## src/rtl/ex_muldiv_if.sv

```systemverilog
// ex_muldiv_if: request/result bundle between the EX stage and the
// iterative multiply/divide unit.
//   start, op, a, b, flush : request from the pipeline (master -> slave)
//   stall_o, busy, done    : status back to hazard control (slave -> master)
//   hi, lo                 : architectural HI/LO registers (slave -> master)
interface ex_muldiv_if #(
    parameter int unsigned WIDTH = 32
);
    logic             start;
    logic [2:0]       op;
    logic [WIDTH-1:0] a;
    logic [WIDTH-1:0] b;
    logic             flush;
    logic             stall_o;
    logic             busy;
    logic             done;
    logic [WIDTH-1:0] hi;
    logic [WIDTH-1:0] lo;

    modport master (
        output start, op, a, b, flush,
        input  stall_o, busy, done, hi, lo
    );

    modport slave (
        input  start, op, a, b, flush,
        output stall_o, busy, done, hi, lo
    );
endinterface

```

## src/rtl/ex_muldiv.sv

```systemverilog
// ex_muldiv: iterative MULT/MULTU/DIV/DIVU unit (WIDTH+2 cycles) with
// single-cycle MTHI/MTLO. Owns the HI/LO registers and requests a pipeline
// freeze while a multiply/divide is in flight.
//   clk  : clock, rising edge
//   rst  : asynchronous reset, active-high
//   bus  : ex_muldiv_if slave (start/op/a/b/flush in; stall_o/busy/done/hi/lo out)
module ex_muldiv #(
    parameter int unsigned WIDTH = 32
) (
    input logic        clk,
    input logic        rst,
    ex_muldiv_if.slave bus
);
    localparam int unsigned CW = (WIDTH > 1) ? $clog2(WIDTH) : 1;
    localparam int unsigned PW = 2 * WIDTH;

    localparam logic [1:0] S_IDLE = 2'b00;
    localparam logic [1:0] S_RUN  = 2'b01;
    localparam logic [1:0] S_FIX  = 2'b10;

    logic [1:0]       r_state;
    logic [1:0]       w_next_state;
    logic [CW-1:0]    r_cnt;
    logic             r_is_div;
    logic             r_sign_a;
    logic             r_sign_b;
    logic             r_div0;
    logic [WIDTH-1:0] r_rem;   // mul: upper product half; div: partial remainder
    logic [WIDTH-1:0] r_q;     // mul: multiplier / low product; div: dividend / quotient
    logic [WIDTH-1:0] r_opnd;  // multiplicand or divisor magnitude
    logic             r_busy;
    logic             r_done;
    logic [WIDTH-1:0] r_hi;
    logic [WIDTH-1:0] r_lo;

    // Request decode (only honoured in IDLE and without a flush)
    logic             w_idle;
    logic             w_md_start;
    logic             w_mt_start;
    logic             w_signed;
    logic             w_neg_a;
    logic             w_neg_b;
    logic [WIDTH-1:0] w_abs_a;
    logic [WIDTH-1:0] w_abs_b;

    assign w_idle     = (r_state == S_IDLE);
    assign w_md_start = bus.start & ~bus.op[2] & ~bus.flush & w_idle;
    assign w_mt_start = bus.start & (bus.op[2:1] == 2'b10) & ~bus.flush & w_idle;
    assign w_signed   = ~bus.op[0];
    assign w_neg_a    = w_signed & bus.a[WIDTH-1];
    assign w_neg_b    = w_signed & bus.b[WIDTH-1];
    assign w_abs_a    = w_neg_a ? WIDTH'(-bus.a) : bus.a;
    assign w_abs_b    = w_neg_b ? WIDTH'(-bus.b) : bus.b;

    // One iteration step: shift-add multiply, restoring shift-subtract divide
    logic [WIDTH:0]   w_mul_sum;
    logic [WIDTH:0]   w_div_shift;
    logic [WIDTH+1:0] w_div_diff;
    logic             w_div_ok;

    assign w_mul_sum   = {1'b0, r_rem} + (r_q[0] ? {1'b0, r_opnd} : (WIDTH+1)'(0));
    // Trial remainder needs one extra bit before the subtract
    assign w_div_shift = {r_rem, r_q[WIDTH-1]};
    assign w_div_diff  = {1'b0, w_div_shift} - {2'b00, r_opnd};
    assign w_div_ok    = ~w_div_diff[WIDTH+1];

    // Sign correction applied on the FIX cycle
    logic [PW-1:0]    w_prod;
    logic [PW-1:0]    w_prod_fix;
    logic [WIDTH-1:0] w_quo_fix;
    logic [WIDTH-1:0] w_rem_fix;
    logic [WIDTH-1:0] w_hi_res;
    logic [WIDTH-1:0] w_lo_res;

    assign w_prod     = {r_rem, r_q};
    assign w_prod_fix = (r_sign_a ^ r_sign_b) ? PW'(-w_prod) : w_prod;
    assign w_quo_fix  = (r_sign_a ^ r_sign_b) ? WIDTH'(-r_q) : r_q;
    // With a zero divisor the remainder is |a|, so this also restores raw a
    assign w_rem_fix  = r_sign_a ? WIDTH'(-r_rem) : r_rem;
    assign w_hi_res   = r_is_div ? w_rem_fix : w_prod_fix[PW-1:WIDTH];
    assign w_lo_res   = r_is_div ? (r_div0 ? {WIDTH{1'b1}} : w_quo_fix)
                                 : w_prod_fix[WIDTH-1:0];

    // State register
    always_ff @(posedge clk or posedge rst) begin
        if (rst) r_state <= S_IDLE;
        else     r_state <= w_next_state;
    end

    // Next-state logic
    always_comb begin
        w_next_state = r_state;
        case (r_state)
            S_IDLE: if (w_md_start) w_next_state = S_RUN;
            S_RUN: begin
                if (bus.flush)                    w_next_state = S_IDLE;
                else if (r_cnt == CW'(WIDTH - 1)) w_next_state = S_FIX;
            end
            S_FIX:   w_next_state = S_IDLE;
            default: w_next_state = S_IDLE;
        endcase
    end

    // Datapath, HI/LO and status registers
    always_ff @(posedge clk or posedge rst) begin
        if (rst) begin
            r_cnt    <= '0;
            r_is_div <= 1'b0;
            r_sign_a <= 1'b0;
            r_sign_b <= 1'b0;
            r_div0   <= 1'b0;
            r_rem    <= '0;
            r_q      <= '0;
            r_opnd   <= '0;
            r_busy   <= 1'b0;
            r_done   <= 1'b0;
            r_hi     <= '0;
            r_lo     <= '0;
        end else begin
            r_busy <= (w_next_state != S_IDLE);
            r_done <= (r_state == S_FIX) & ~bus.flush;
            case (r_state)
                S_IDLE: begin
                    if (w_md_start) begin
                        r_cnt    <= '0;
                        r_is_div <= bus.op[1];
                        r_sign_a <= w_neg_a;
                        r_sign_b <= w_neg_b;
                        r_div0   <= (bus.b == '0);
                        r_rem    <= '0;
                        r_q      <= bus.op[1] ? w_abs_a : w_abs_b;
                        r_opnd   <= bus.op[1] ? w_abs_b : w_abs_a;
                    end
                    if (w_mt_start) begin
                        if (bus.op[0]) r_lo <= bus.a;
                        else           r_hi <= bus.a;
                    end
                end
                S_RUN: begin
                    r_cnt <= r_cnt + CW'(1);
                    if (r_is_div) begin
                        r_rem <= w_div_ok ? w_div_diff[WIDTH-1:0] : w_div_shift[WIDTH-1:0];
                        r_q   <= {r_q[WIDTH-2:0], w_div_ok};
                    end else begin
                        r_rem <= w_mul_sum[WIDTH:1];
                        r_q   <= {w_mul_sum[0], r_q[WIDTH-1:1]};
                    end
                end
                S_FIX: begin
                    if (!bus.flush) begin
                        r_hi <= w_hi_res;
                        r_lo <= w_lo_res;
                    end
                end
                default: ;
            endcase
        end
    end

    assign bus.stall_o = r_busy | w_md_start;
    assign bus.busy    = r_busy;
    assign bus.done    = r_done;
    assign bus.hi      = r_hi;
    assign bus.lo      = r_lo;
endmodule

```

## src/flat_wrapper.sv

```systemverilog
// flat-port wrapper written by rule: the top's interface ports become plain ports
module ex_muldiv_flat 
#(
    parameter int unsigned WIDTH = 32
)
  (clk, rst, bus_start, bus_op, bus_a, bus_b, bus_flush, bus_stall_o, bus_busy, bus_done, bus_hi, bus_lo);
  ex_muldiv_if #(.WIDTH(WIDTH)) bus_i ();
  input logic clk;
  input logic rst;
  input wire logic [$bits(bus_i.start)-1:0] bus_start;
  input wire logic [$bits(bus_i.op)-1:0] bus_op;
  input wire logic [$bits(bus_i.a)-1:0] bus_a;
  input wire logic [$bits(bus_i.b)-1:0] bus_b;
  input wire logic [$bits(bus_i.flush)-1:0] bus_flush;
  output wire logic [$bits(bus_i.stall_o)-1:0] bus_stall_o;
  output wire logic [$bits(bus_i.busy)-1:0] bus_busy;
  output wire logic [$bits(bus_i.done)-1:0] bus_done;
  output wire logic [$bits(bus_i.hi)-1:0] bus_hi;
  output wire logic [$bits(bus_i.lo)-1:0] bus_lo;
  assign bus_i.start = bus_start;
  assign bus_i.op = bus_op;
  assign bus_i.a = bus_a;
  assign bus_i.b = bus_b;
  assign bus_i.flush = bus_flush;
  assign bus_stall_o = bus_i.stall_o;
  assign bus_busy = bus_i.busy;
  assign bus_done = bus_i.done;
  assign bus_hi = bus_i.hi;
  assign bus_lo = bus_i.lo;
  ex_muldiv #(.WIDTH(WIDTH)) u_core (.clk(clk), .rst(rst), .bus(bus_i));
endmodule
```

## config.mk

```make
export PLATFORM = ihp-sg13g2
export DESIGN_NAME = ex_muldiv_flat
export DESIGN_NICKNAME = d
export VERILOG_FILES = /design/src/rtl/ex_muldiv_if.sv /design/src/rtl/ex_muldiv.sv /design/src/flat_wrapper.sv
export SDC_FILE = /design/constraint.sdc
export NUM_CORES = 1
export LEC_CHECK = 0
export BUFFER_PORTS_ARGS = -buffer_cell sg13g2_buf_4
export CAP_MARGIN = 10
export CORE_UTILIZATION = 40
export DETAILED_ROUTE_END_ITERATION = 10
export PLACE_DENSITY = 0.68
export SYNTH_ARGS = -nofsm -noshare
export SYNTH_HDL_FRONTEND = slang
export SYNTH_SLANG_ARGS = --single-unit
```

## constraint.sdc

```tcl
create_clock -name clk -period 6.5 [get_ports clk]
set_input_delay 1.3 -clock clk [delete_from_list [all_inputs] [get_ports clk]]
set_output_delay 1.3 -clock clk [all_outputs]
set_load 0.03 [all_outputs]
```

; ---- Yosys cells after proc, flatten, opt, wreduce, memory -nomap -nowiden
; Index checks and enable logic that the tools add are counted.
[classes]
bitwise_logic = 15
eq_ne = 9
reduce_logical = 9
n_addsub = 8
n_mux = 32
[ops]
columns = cell, count
row1 = 32-bit 2-to-1 mux, 21
row2 = 32-bit one-hot mux with 2 select lines, 4
row3 = 32-bit negator, 4
row4 = 64-bit 2-to-1 mux, 1
row5 = 64-bit negator, 1
row6 = 33-bit by 32-bit subtractor with 34-bit output, 1
row7 = 32-bit by 33-bit adder with 33-bit output, 1
row8 = 32-bit logical NOT, 1
row9 = 2-bit != test (second input constant), 5
row10 = 5-bit one-hot mux with 2 select lines, 1
row11 = 1-bit AND, 9
row12 = 4-bit AND reduction, 2
row13 = 2-bit 2-to-1 mux, 3
row14 = 2-bit nonzero test, 3
row15 = 5-bit by 1-bit adder with 5-bit output (second input constant), 1
row16 = 5-bit equality test (second input constant), 1
row17 = 5-bit 2-to-1 mux, 1
row18 = 2-bit equality test (second input constant), 2
row19 = 1-bit inverter, 4
row20 = 2-bit one-hot mux with 2 select lines, 1
row21 = 2-bit AND reduction, 2
row22 = 2-bit by 1-bit equality test with 1-bit output (second input constant), 1
row23 = 2-bit logical NOT, 1
row24 = 1-bit OR, 1
row25 = 1-bit bitwise XOR, 1
[totals]
out_inout_bits = 67
elab_cells = 86
reg_bits = 173

; ---- Logic depth before layout (Yosys ltp)
; Gate-level depths: netlist (run 1).
[logic_depth]
ltp_word = 7
mapped_depth = 19
ltp_nobuf = 13

; ---- Worst setup path before layout (run 1)
; OpenSTA, ideal clock, no wires.
[synth_timing]
path_kind = input -> output
from = in bus_flush
to = out bus_stall_o
path_stages = 6
arrival_time_ns = 2.066
n_path_buf = 3
setup_slack_ns = 3.134
cell_sequence = nor2_1 > nand3_1 > buf_1 > buf_1 > buf_1 > nand2b_1
[synth_between]
elab_chain_len = 4
[synth_rtl]
columns = item, line
row1 = from (decl), flat_wrapper.sv:14  ; input wire logic [$bits(bus_i.flush)-1:0] bus_flush;
row2 = 1-bit inverter, ex_muldiv.sv:47  ; assign w_md_start = bus.start & ~bus.op[2] & ~bus.flush & w_idle;
row3 = 1-bit AND (2 in series), ex_muldiv.sv:47
row4 = 1-bit OR, ex_muldiv.sv:160  ; assign bus.stall_o = r_busy | w_md_start;
row5 = to (decl), flat_wrapper.sv:15  ; output wire logic [$bits(bus_i.stall_o)-1:0] bus_stall_o;
; Every way passes these cells.

; ---- Worst setup path in the final report (run 1)
; Same ends and word-level chain as after synthesis.

==> flow_summary.yaml, run 1 <==
status:
  status: "complete, but fails checks"
  failed_checks: "max-fanout violations"
power_and_ir_drop:
  total_power_mw: 5.73
  combPwrFrac_pct: 43.4
  p_sw_mw: 2.14
  p_clk_share_pct: 19.5
  p_leak_nw: 2720
  ir_worst_vdd_mv: 3.52
  p_per_area_nw_per_um2: 181
  switching_share_pct: 37.4
  pwr-share-seq_pct: 37.1
  p_int_mw: 3.59
logic_synthesis:
  synth_commonest_cells: "o21ai_1, nand2_1, nor2_1"
  ys.flop_type: "dfrbpq_1"
  yosysMostFrequentCell: "o21ai_1"
  synth_top_cell_area_share_pct: 28.8
  syn_avg_cell_area_um2: 12.9
  syn-cell-area_um2: 29400
  syn_nets: 2346
  seq_area_frac_synth_pct: 28.8
  yosysTopAreaCell: "dfrbpq_1"
  ys_types: 38
  yosys_warnings: 1
  synth_seq_cells: 173
  synth_area_leaders: "dfrbpq_1, xnor2_1, o21ai_1"
  synth_cells: 2275
die:
  n_tap_cell: 0
  die_h_um: 306
  dieWidth_um: 306
  ios: 138
  start_util_pct: 40.5
  placementRows: 71
  dieArea_um2: 93800
  core_area_um2: 72700
grt:
  grt_use_metal2_pct: 24.5
  use_metal4_pct: 0.608
  grt_antenna_before_repair: 0
  grt_overflow_total: 0
  top_usage_layer: "Metal2"
  grt_use_metal3_pct: 16.7
  grt_start_max_net_pins: 17
  grt_pass1_wl_um: 113000
  grt_usage_pct: 10.3
  grt_pass1_vias: 15900
setup_path:
  critPathLaunchType: "primary input"
  crit_type: "primary input to primary output"
  critPathRequiredTime_ps: 5200
  cp_max_fo: 8
  end_kind: "primary output"
  r2r_cells: 16
  critical_path_arrival_ps: 2140
cts:
  cts_setup_buffers: 0
  post_cts_resized: 0
  cts_tree: "done"
  cts.sinks: 173
  numCtsBuffers: 49
  root_buffer: "buf_8"
  clock_latency_ps: 390
  clkSlewWorstSetupHoldPaths_ps: 20
  clk_path_buf_depth: 3
  h-tree-depth: 5
  hold_buffers: 0
detailed_routing:
  routed_wl_um: 74700
  drt_iter0_markers: 1403
  final_antenna_net_count: 0
  detail_route.wl_per_cell_um: 31.2
  drc: 0
  firstDrtPassIters: 5
  vias_per_cell: 6.92
  vias: 16600
placement:
  gp_congestion: 0.542
  placed_cells: 2330
  hpwl_um: 61100
  portBuffers: 137
  pre_cts_ws_ps: 2730
  place_area_um2: 30100
sta:
  setup_tns_ps: 0
  setup_viol: 0
  rsz0062_at_grt: "no"
  fin_skew_ps: 6.55
  finalCritPeriodShare_pct: 52.9
  post-route-min-period_ps: 3440
  setup_slack_ps: 3060
  maxSlewViolCount: 0
  drv_fanout: 1
  holdWs_ps: 286
  relSlewSlack_pct: 76.7
  worstMarginPinSlew_ps: 584
  max_freq_mhz: 291
  hold_viol_final: 0
hold_path:
  hold_depth: 2
  hp-class: "flip-flop to flip-flop"
finish:
  multi_input_area_um2: 17500
  final_util_pct: 43.5
  fillers: 4547
  fin_nets: 2452
  area_delta_synth_final_pct: 7.52
  final_cell_area_um2: 31600
  drive_gt1_share_pct: 9.16
  diodes: 0
  regArea_um2: 8480
  fin_cells: 2392
job:
  drv_cap: 0
[worst paths after layout]
path	startpoint	endpoint	slack, ps
worst max-delay path	bus_flush	bus_stall_o	3060
worst min-delay path	u_core.bus.hi[9]	u_core.bus.hi[9]	290
worst max register to register	u_core.r_opnd[14]	u_core.r_rem[3]	3140
worst min register to register	u_core.bus.hi[9]	u_core.bus.hi[9]	290
max in group asynchronous	rst	u_core.bus.hi[4]	3620
min in group asynchronous	rst	u_core.bus.hi[31]	1240
[critical path, stage by stage]
cell	delay, ps
buf_4	60
nor2_1	100
nand3_1	410
nand2b_1	120
buf_4	140
[sequential cells by signal, indices dropped and copies added (netlist names), 2 cells and up]
name            count
u_core.bus.lo      32
u_core.r_cnt        5
u_core.r_state      2
u_core.r_q         32
u_core.r_opnd      32
u_core.bus.hi      32
u_core.r_rem       32
[kinds of logic after synthesis]
| kind of cell | after synthesis | share of synthesized area [%] |
|---|---|---|
| flops | 173 | 28.8 |
| simple gates | 794 | 23.4 |
| buf+inv | 396 | 11.8 |
| xor+xnor | 225 | 11.1 |
| mux | 56 | 3.45 |
| compound gates | 631 | 21.4 |
[placed cells by master (no fill, tap or decap), types with 56 or more instances in the layout]
master    synthesis  routed
dfrbpq_1        173     173
nand2_1         221     221
o21ai_1         274     274
mux2_1           56      56
a22oi_1          56      56
nand3_1          61      61
xnor2_1         182     182
inv_1            96     109
buf_1           185     215
buf_4            44     137
nor2_1          201     201
nor3_1           60      60
a21oi_1         199     199
[final cells by class]
class / count / area share, %
inverter: 99 / 1.73
clock buffer: 49 / 4.75
sequential: 173 / 26.8
multi-input combinational: 1706 / 55.3
timing repair buffer: 352 / 11.2
clock inverter: 13 / 0.224
[per-layer routing]
layer,vias up,share of wire (%),wire length (um)
Metal1,8050,-,-
Metal2,7804,47,35500
Metal3,693,46,34300
Metal4,3,6.7,4980
Metal5,-,0.016,12
[power groups by stage]
| stage | Sequential [mW] | Clock (mW) | Combinational [mW] |
|---|---|---|---|
| global placement | 2.12 | 0 | 2.40 |
| floorplan | 2.03 | 0 | 2.10 |
| global route | 2.16 | 1.16 | 2.71 |
| detailed placement | 2.13 | 0 | 2.43 |
| finish | 2.13 | 1.12 | 2.49 |
| CTS | 2.12 | 1.11 | 2.45 |
Note: power is estimated with default switching activity, not from simulation.
==> run 2: changes to the inputs <==
ABC_AREA = 1   (was unset)
clock period = 3.2 ns   (was 6.5 ns; I/O delays follow)
==> flow_summary.yaml, run 2 <==
status:
  status: "complete, but fails checks"
  failed_checks: "max-fanout violations, negative setup slack"
logic_synthesis:
  synth_area_leaders: "dfrbpq_1, nand2_1, o21ai_1"
  synth_seq_cells: 173
  yosysTopAreaCell: "dfrbpq_1"
  yosys_warnings: 1
  syn_avg_cell_area_um2: 11.8
  seq_area_frac_synth_pct: 32.8
  synth_cells: 2197
  syn_nets: 2268
  yosysMostFrequentCell: "nand2_1"
  ys_types: 35
  ys.flop_type: "dfrbpq_1"
  synth_commonest_cells: "nand2_1, inv_1, o21ai_1"
  syn-cell-area_um2: 25900
  synth_top_cell_area_share_pct: 32.8
grt:
  grt_pass1_wl_um: 119000
  grt_antenna_before_repair: 0
  grt_overflow_total: 0
  grt_start_max_net_pins: 17
  grt_pass1_vias: 17300
  grt_usage_pct: 12.1
die:
  placementRows: 66
  dieWidth_um: 289
  dieArea_um2: 83700
  start_util_pct: 40.9
  ios: 138
  die_h_um: 289
  core_area_um2: 63300
  n_tap_cell: 0
cts:
  cts_tree: "done"
  clk_path_buf_depth: 3
  cts.sinks: 173
  clkSlewWorstSetupHoldPaths_ps: 30
  h-tree-depth: 5
  root_buffer: "buf_8"
  numCtsBuffers: 49
  clock_latency_ps: 400
placement:
  pre_cts_ws_ps: -528
  gp_congestion: 0.525
  portBuffers: 137
  place_area_um2: 29900
  hpwl_um: 59200
  placed_cells: 2567
setup_path:
  critPathRequiredTime_ps: 3450
  crit_type: "flip-flop to flip-flop"
  critical_path.most_common_cell: "buf_1"
  cp_max_fo: 2
  critPathTopFamily: "buffers and inverters"
  cp.buffers_inverters: 35
  critical_path_arrival_ps: 4080
  crit_slowest_cell: "dfrbpq_1"
  cpPeakStageDelay_ps: 180
  end_kind: "flip-flop"
  critPathLaunchType: "flip-flop"
detailed_routing:
  routed_wl_um: 79400
  wl_metal4_um: 8350
  detail_route.wl_per_cell_um: 27.3
  vias_per_cell: 6.36
  drc: 0
  firstDrtPassIters: 5
  metal2_length_um: 36800
  vias: 18500
  wl_metal3_um: 34100
  final_antenna_net_count: 0
  drt_iter0_markers: 1593
power_and_ir_drop:
  pwr-share-seq_pct: 32.8
  ir_worst_vdd_mv: 13.2
  total_power_mw: 12.8
  p_per_area_nw_per_um2: 371
  p_sw_mw: 4.69
  switching_share_pct: 36.7
  p_int_mw: 8.08
  p_clk_share_pct: 17.8
  p_leak_nw: 2030
  combPwrFrac_pct: 49.4
sta:
  hold_viol_final: 0
  setup_tns_ps: -22810
  rsz0062_at_grt: "yes"
  maxSlewViolCount: 0
  setup_slack_ps: -625
  relSlewSlack_pct: 74.6
  setup_viol: 71
  holdWs_ps: 286
  drv_fanout: 1
  post-route-min-period_ps: 3830
  fin_skew_ps: 27.2
  finalCritPeriodShare_pct: 120
  max_freq_mhz: 261
  worstMarginPinSlew_ps: 636
job:
  drv_cap: 0
finish:
  area_delta_synth_final_pct: 33.1
  final_common_cell: "buf_1"
  final_util_pct: 54.4
  layout.cells.most_common_list: "buf_1, nand2_1, inv_1, o21ai_1, a21oi_1"
  drive_gt1_share_pct: 14.7
  diodes: 0
  fin_nets: 2967
  fin_cells: 2907
  final_cell_area_um2: 34400
hold_path:
  hp-class: "flip-flop to flip-flop"
run 2: path summary, 6_finish.rpt:
kind / startpoint / to / slack (ps) / depth (start not counted)
worst min register to register: u_core.r_cnt[2] / u_core.r_cnt[2] / 290 / 1
min in group asynchronous: rst / u_core.r_q[9] / 690 / 3
worst max-delay path: u_core.r_q[2] / u_core.bus.lo[13] / -630 / 49
max in group asynchronous: rst / u_core.bus.lo[3] / 1890 / 5
worst min-delay path: u_core.r_cnt[2] / u_core.r_cnt[2] / 290 / 1
worst max register to register: u_core.r_q[2] / u_core.bus.lo[13] / -630 / 49
run 2: final cells by class:
| class | count | area, um2 |
|---|---|---|
| clock buffer | 49 | 1500 |
| clock inverter | 13 | 70.8 |
| fill | 3609 | 28900 |
| inverter | 258 | 1500 |
| multi-input combinational | 1572 | 15000 |
| sequential | 173 | 8480 |
| timing repair buffer | 842 | 7830 |
run 2: kinds of logic after synthesis:
logic type,Yosys count,share of synthesized area [%]
buffers and inverters,452,11.1
multiplexers,2,0.140
AO/OA/AOI/OAI,645,24.0
flip-flops,173,32.8
XOR/XNOR,96,5.39
AND/OR/NAND/NOR,829,26.5
run 2: what timing repair did:
item	in CTS	in global routing
gates resized for setup	45	140
endpoints found under the setup margin	61	80
setup buffers	253	119
hold buffers	0	0
pin swaps	22	49
run 2: routing by layer:
layer | part of all wire (%) | global-route usage (%) | vias to the layer above
Metal2 | 46 | 29.1 | 8484
Metal3 | 43 | 18.7 | 1157
Metal5 | 0.19 | 0 | -
Metal1 | - | - | 8834
Metal4 | 11 | 1.77 | 25
run 2: power groups by stage:
stage	sequential (mW)	clock (mW)	combinational (mW)
6_report	4.19	2.27	6.31
2_1_floorplan	4.17	0	3.09
5_1_grt	4.25	2.38	6.84
3_3_place_gp	4.18	0	4.79
3_5_place_dp	4.19	0	4.90
4_1_cts	4.18	2.27	5.53
==> run 3: changes to the inputs <==
BUFFER_PORTS_ARGS = -buffer_cell sg13g2_buf_2   (was -buffer_cell sg13g2_buf_4)
clock period = 3.7 ns   (was 3.2 ns; I/O delays follow)
==> flow_summary.yaml, run 3 (synthesis results as in run 2) <==
finish:
  area_delta_synth_final_pct: 17.2
  fin_cells: 2556
  fin_nets: 2616
  diodes: 0
  layout.cells.most_common_list: "buf_1, nand2_1, inv_1, o21ai_1, a21oi_1"
  drive_gt1_share_pct: 12.6
  final_common_cell: "buf_1"
  fillers: 3935
grt:
  grt_usage_pct: 10.8
  grt_overflow_total: 0
  grt_antenna_before_repair: 0
  grt_pass1_wl_um: 106000
  grt_pass1_vias: 15400
  grt_start_max_net_pins: 17
die:
  n_tap_cell: 0
  dieWidth_um: 289
  core_area_um2: 63300
  start_util_pct: 40.9
  placementRows: 66
  die_h_um: 289
  ios: 138
  dieArea_um2: 83700
power_and_ir_drop:
  pwr-share-seq_pct: 37.5
  p_sw_mw: 3.57
  p_clk_share_pct: 20.4
  p_per_area_nw_per_um2: 318
  ir_worst_vdd_mv: 9.18
  combPwrFrac_pct: 42.1
  p_leak_nw: 2200
  p_int_mw: 6.06
  switching_share_pct: 37.0
sta:
  relSlewSlack_pct: 68.5
  worstMarginPinSlew_ps: 790
  setup_tns_ps: -195
  max_freq_mhz: 262
  fin_skew_ps: 8.65
  setup_slack_ps: -120
  holdWs_ps: 283
  finalCritPeriodShare_pct: 103
  post-route-min-period_ps: 3820
  hold_viol_final: 0
  setup_viol: 6
  rsz0062_at_grt: "yes"
  maxSlewViolCount: 0
  drv_fanout: 1
setup_path:
  cp_max_fo: 3
  critPathRequiredTime_ps: 3940
  end_kind: "flip-flop"
  critical_path_arrival_ps: 4060
  crit_type: "flip-flop to flip-flop"
  cpPeakStageDelay_ps: 180
  rrSetupSlack_ps: -120
  crit_slowest_cell: "dfrbpq_2"
  critPathLaunchType: "flip-flop"
  critical_path.most_common_cell: "buf_1"
placement:
  hpwl_um: 57700
  pre_cts_ws_ps: -276
  portBuffers: 137
  placed_cells: 2414
  gp_congestion: 0.507
detailed_routing:
  final_antenna_net_count: 0
  drc: 0
  vias: 16600
  routed_wl_um: 71900
  drt_iter0_markers: 1367
  vias_per_cell: 6.49
  detail_route.wl_per_cell_um: 28.1
  firstDrtPassIters: 5
cts:
  clock_latency_ps: 390
  h-tree-depth: 5
  numCtsBuffers: 49
  root_buffer: "buf_8"
  cts_tree: "done"
  clk_path_buf_depth: 3
  clkSlewWorstSetupHoldPaths_ps: 30
  cts.sinks: 173
job:
  drv_cap: 0
status:
  status: "complete, but fails checks"
  failed_checks: "max-fanout violations, negative setup slack"
hold_path:
  hp-class: "flip-flop to flip-flop"
-- run 3: power groups by stage --
stage	clock network, mW	logic, mW	registers (mW)
after floorplan	0	2.66	3.60
after global placement	0	3.67	3.61
after detailed placement	0	3.75	3.63
after CTS	1.97	3.79	3.61
after global routing	2.06	4.46	3.67
final	1.96	4.05	3.62
-- run 3: routing by layer --
layer | wire [um] | track usage (%) | vias up
Metal5 | 96 | 0 | -
Metal4 | 6240 | 0.792 | 18
Metal3 | 31400 | 17.3 | 838
Metal2 | 34100 | 26.3 | 7612
Metal1 | - | - | 8108
-- run 3: cell type report --
cell class              count  area (um2)  area share [%]
clock buffers              49        1500            4.96
inverters                 258        1480            4.88
flip-flops and latches    173        8480            28.0
clock inverters            13        70.8           0.233
multi-input cells        1572       14800            48.7
repair buffers            491        4030            13.3
-- run 3: worst paths after layout --
path                            startpoint  cells after the start           endpoint
max                          u_core.r_q[2]                     48  u_core.bus.lo[26]
min                        u_core.r_cnt[4]                      1    u_core.r_cnt[4]
max reg2reg                  u_core.r_q[2]                     48  u_core.bus.lo[26]
min reg2reg                u_core.r_cnt[4]                      1    u_core.r_cnt[4]
max in group asynchronous              rst                      6  u_core.bus.hi[17]
min in group asynchronous              rst                      2      u_core.r_q[0]
-- run 3: metrics by stage --
step / power (mW) / cell area [um2] / util [%]
3_3_place_gp: 7.28 / 27700 / 43.8
5_1_grt: 10.2 / 30300 / 47.9
6_report: 9.63 / 30300 / 47.9
3_5_place_dp: 7.38 / 27700 / 43.8
4_1_cts: 9.37 / 29300 / 46.3
2_1_floorplan: 6.27 / 25900 / -
-- run 3: repair_timing --
action                                  in CTS  in global routing
setup buffers                                1                 80
endpoints found under the setup margin       2                 68
hold buffers                                 0                  0
pin swaps                                    1                 51
gates cloned                                 0                  0
gates resized for setup                      2                 90
-- run 3: critical path: cells and delay by family (launching register included) --
family | cells | cell delay [ps]
AO/OA/AOI/OAI | 3 | 280
flip-flops | 1 | 180
buffers and inverters | 24 | 1500
AND/OR/NAND/NOR | 21 | 1710
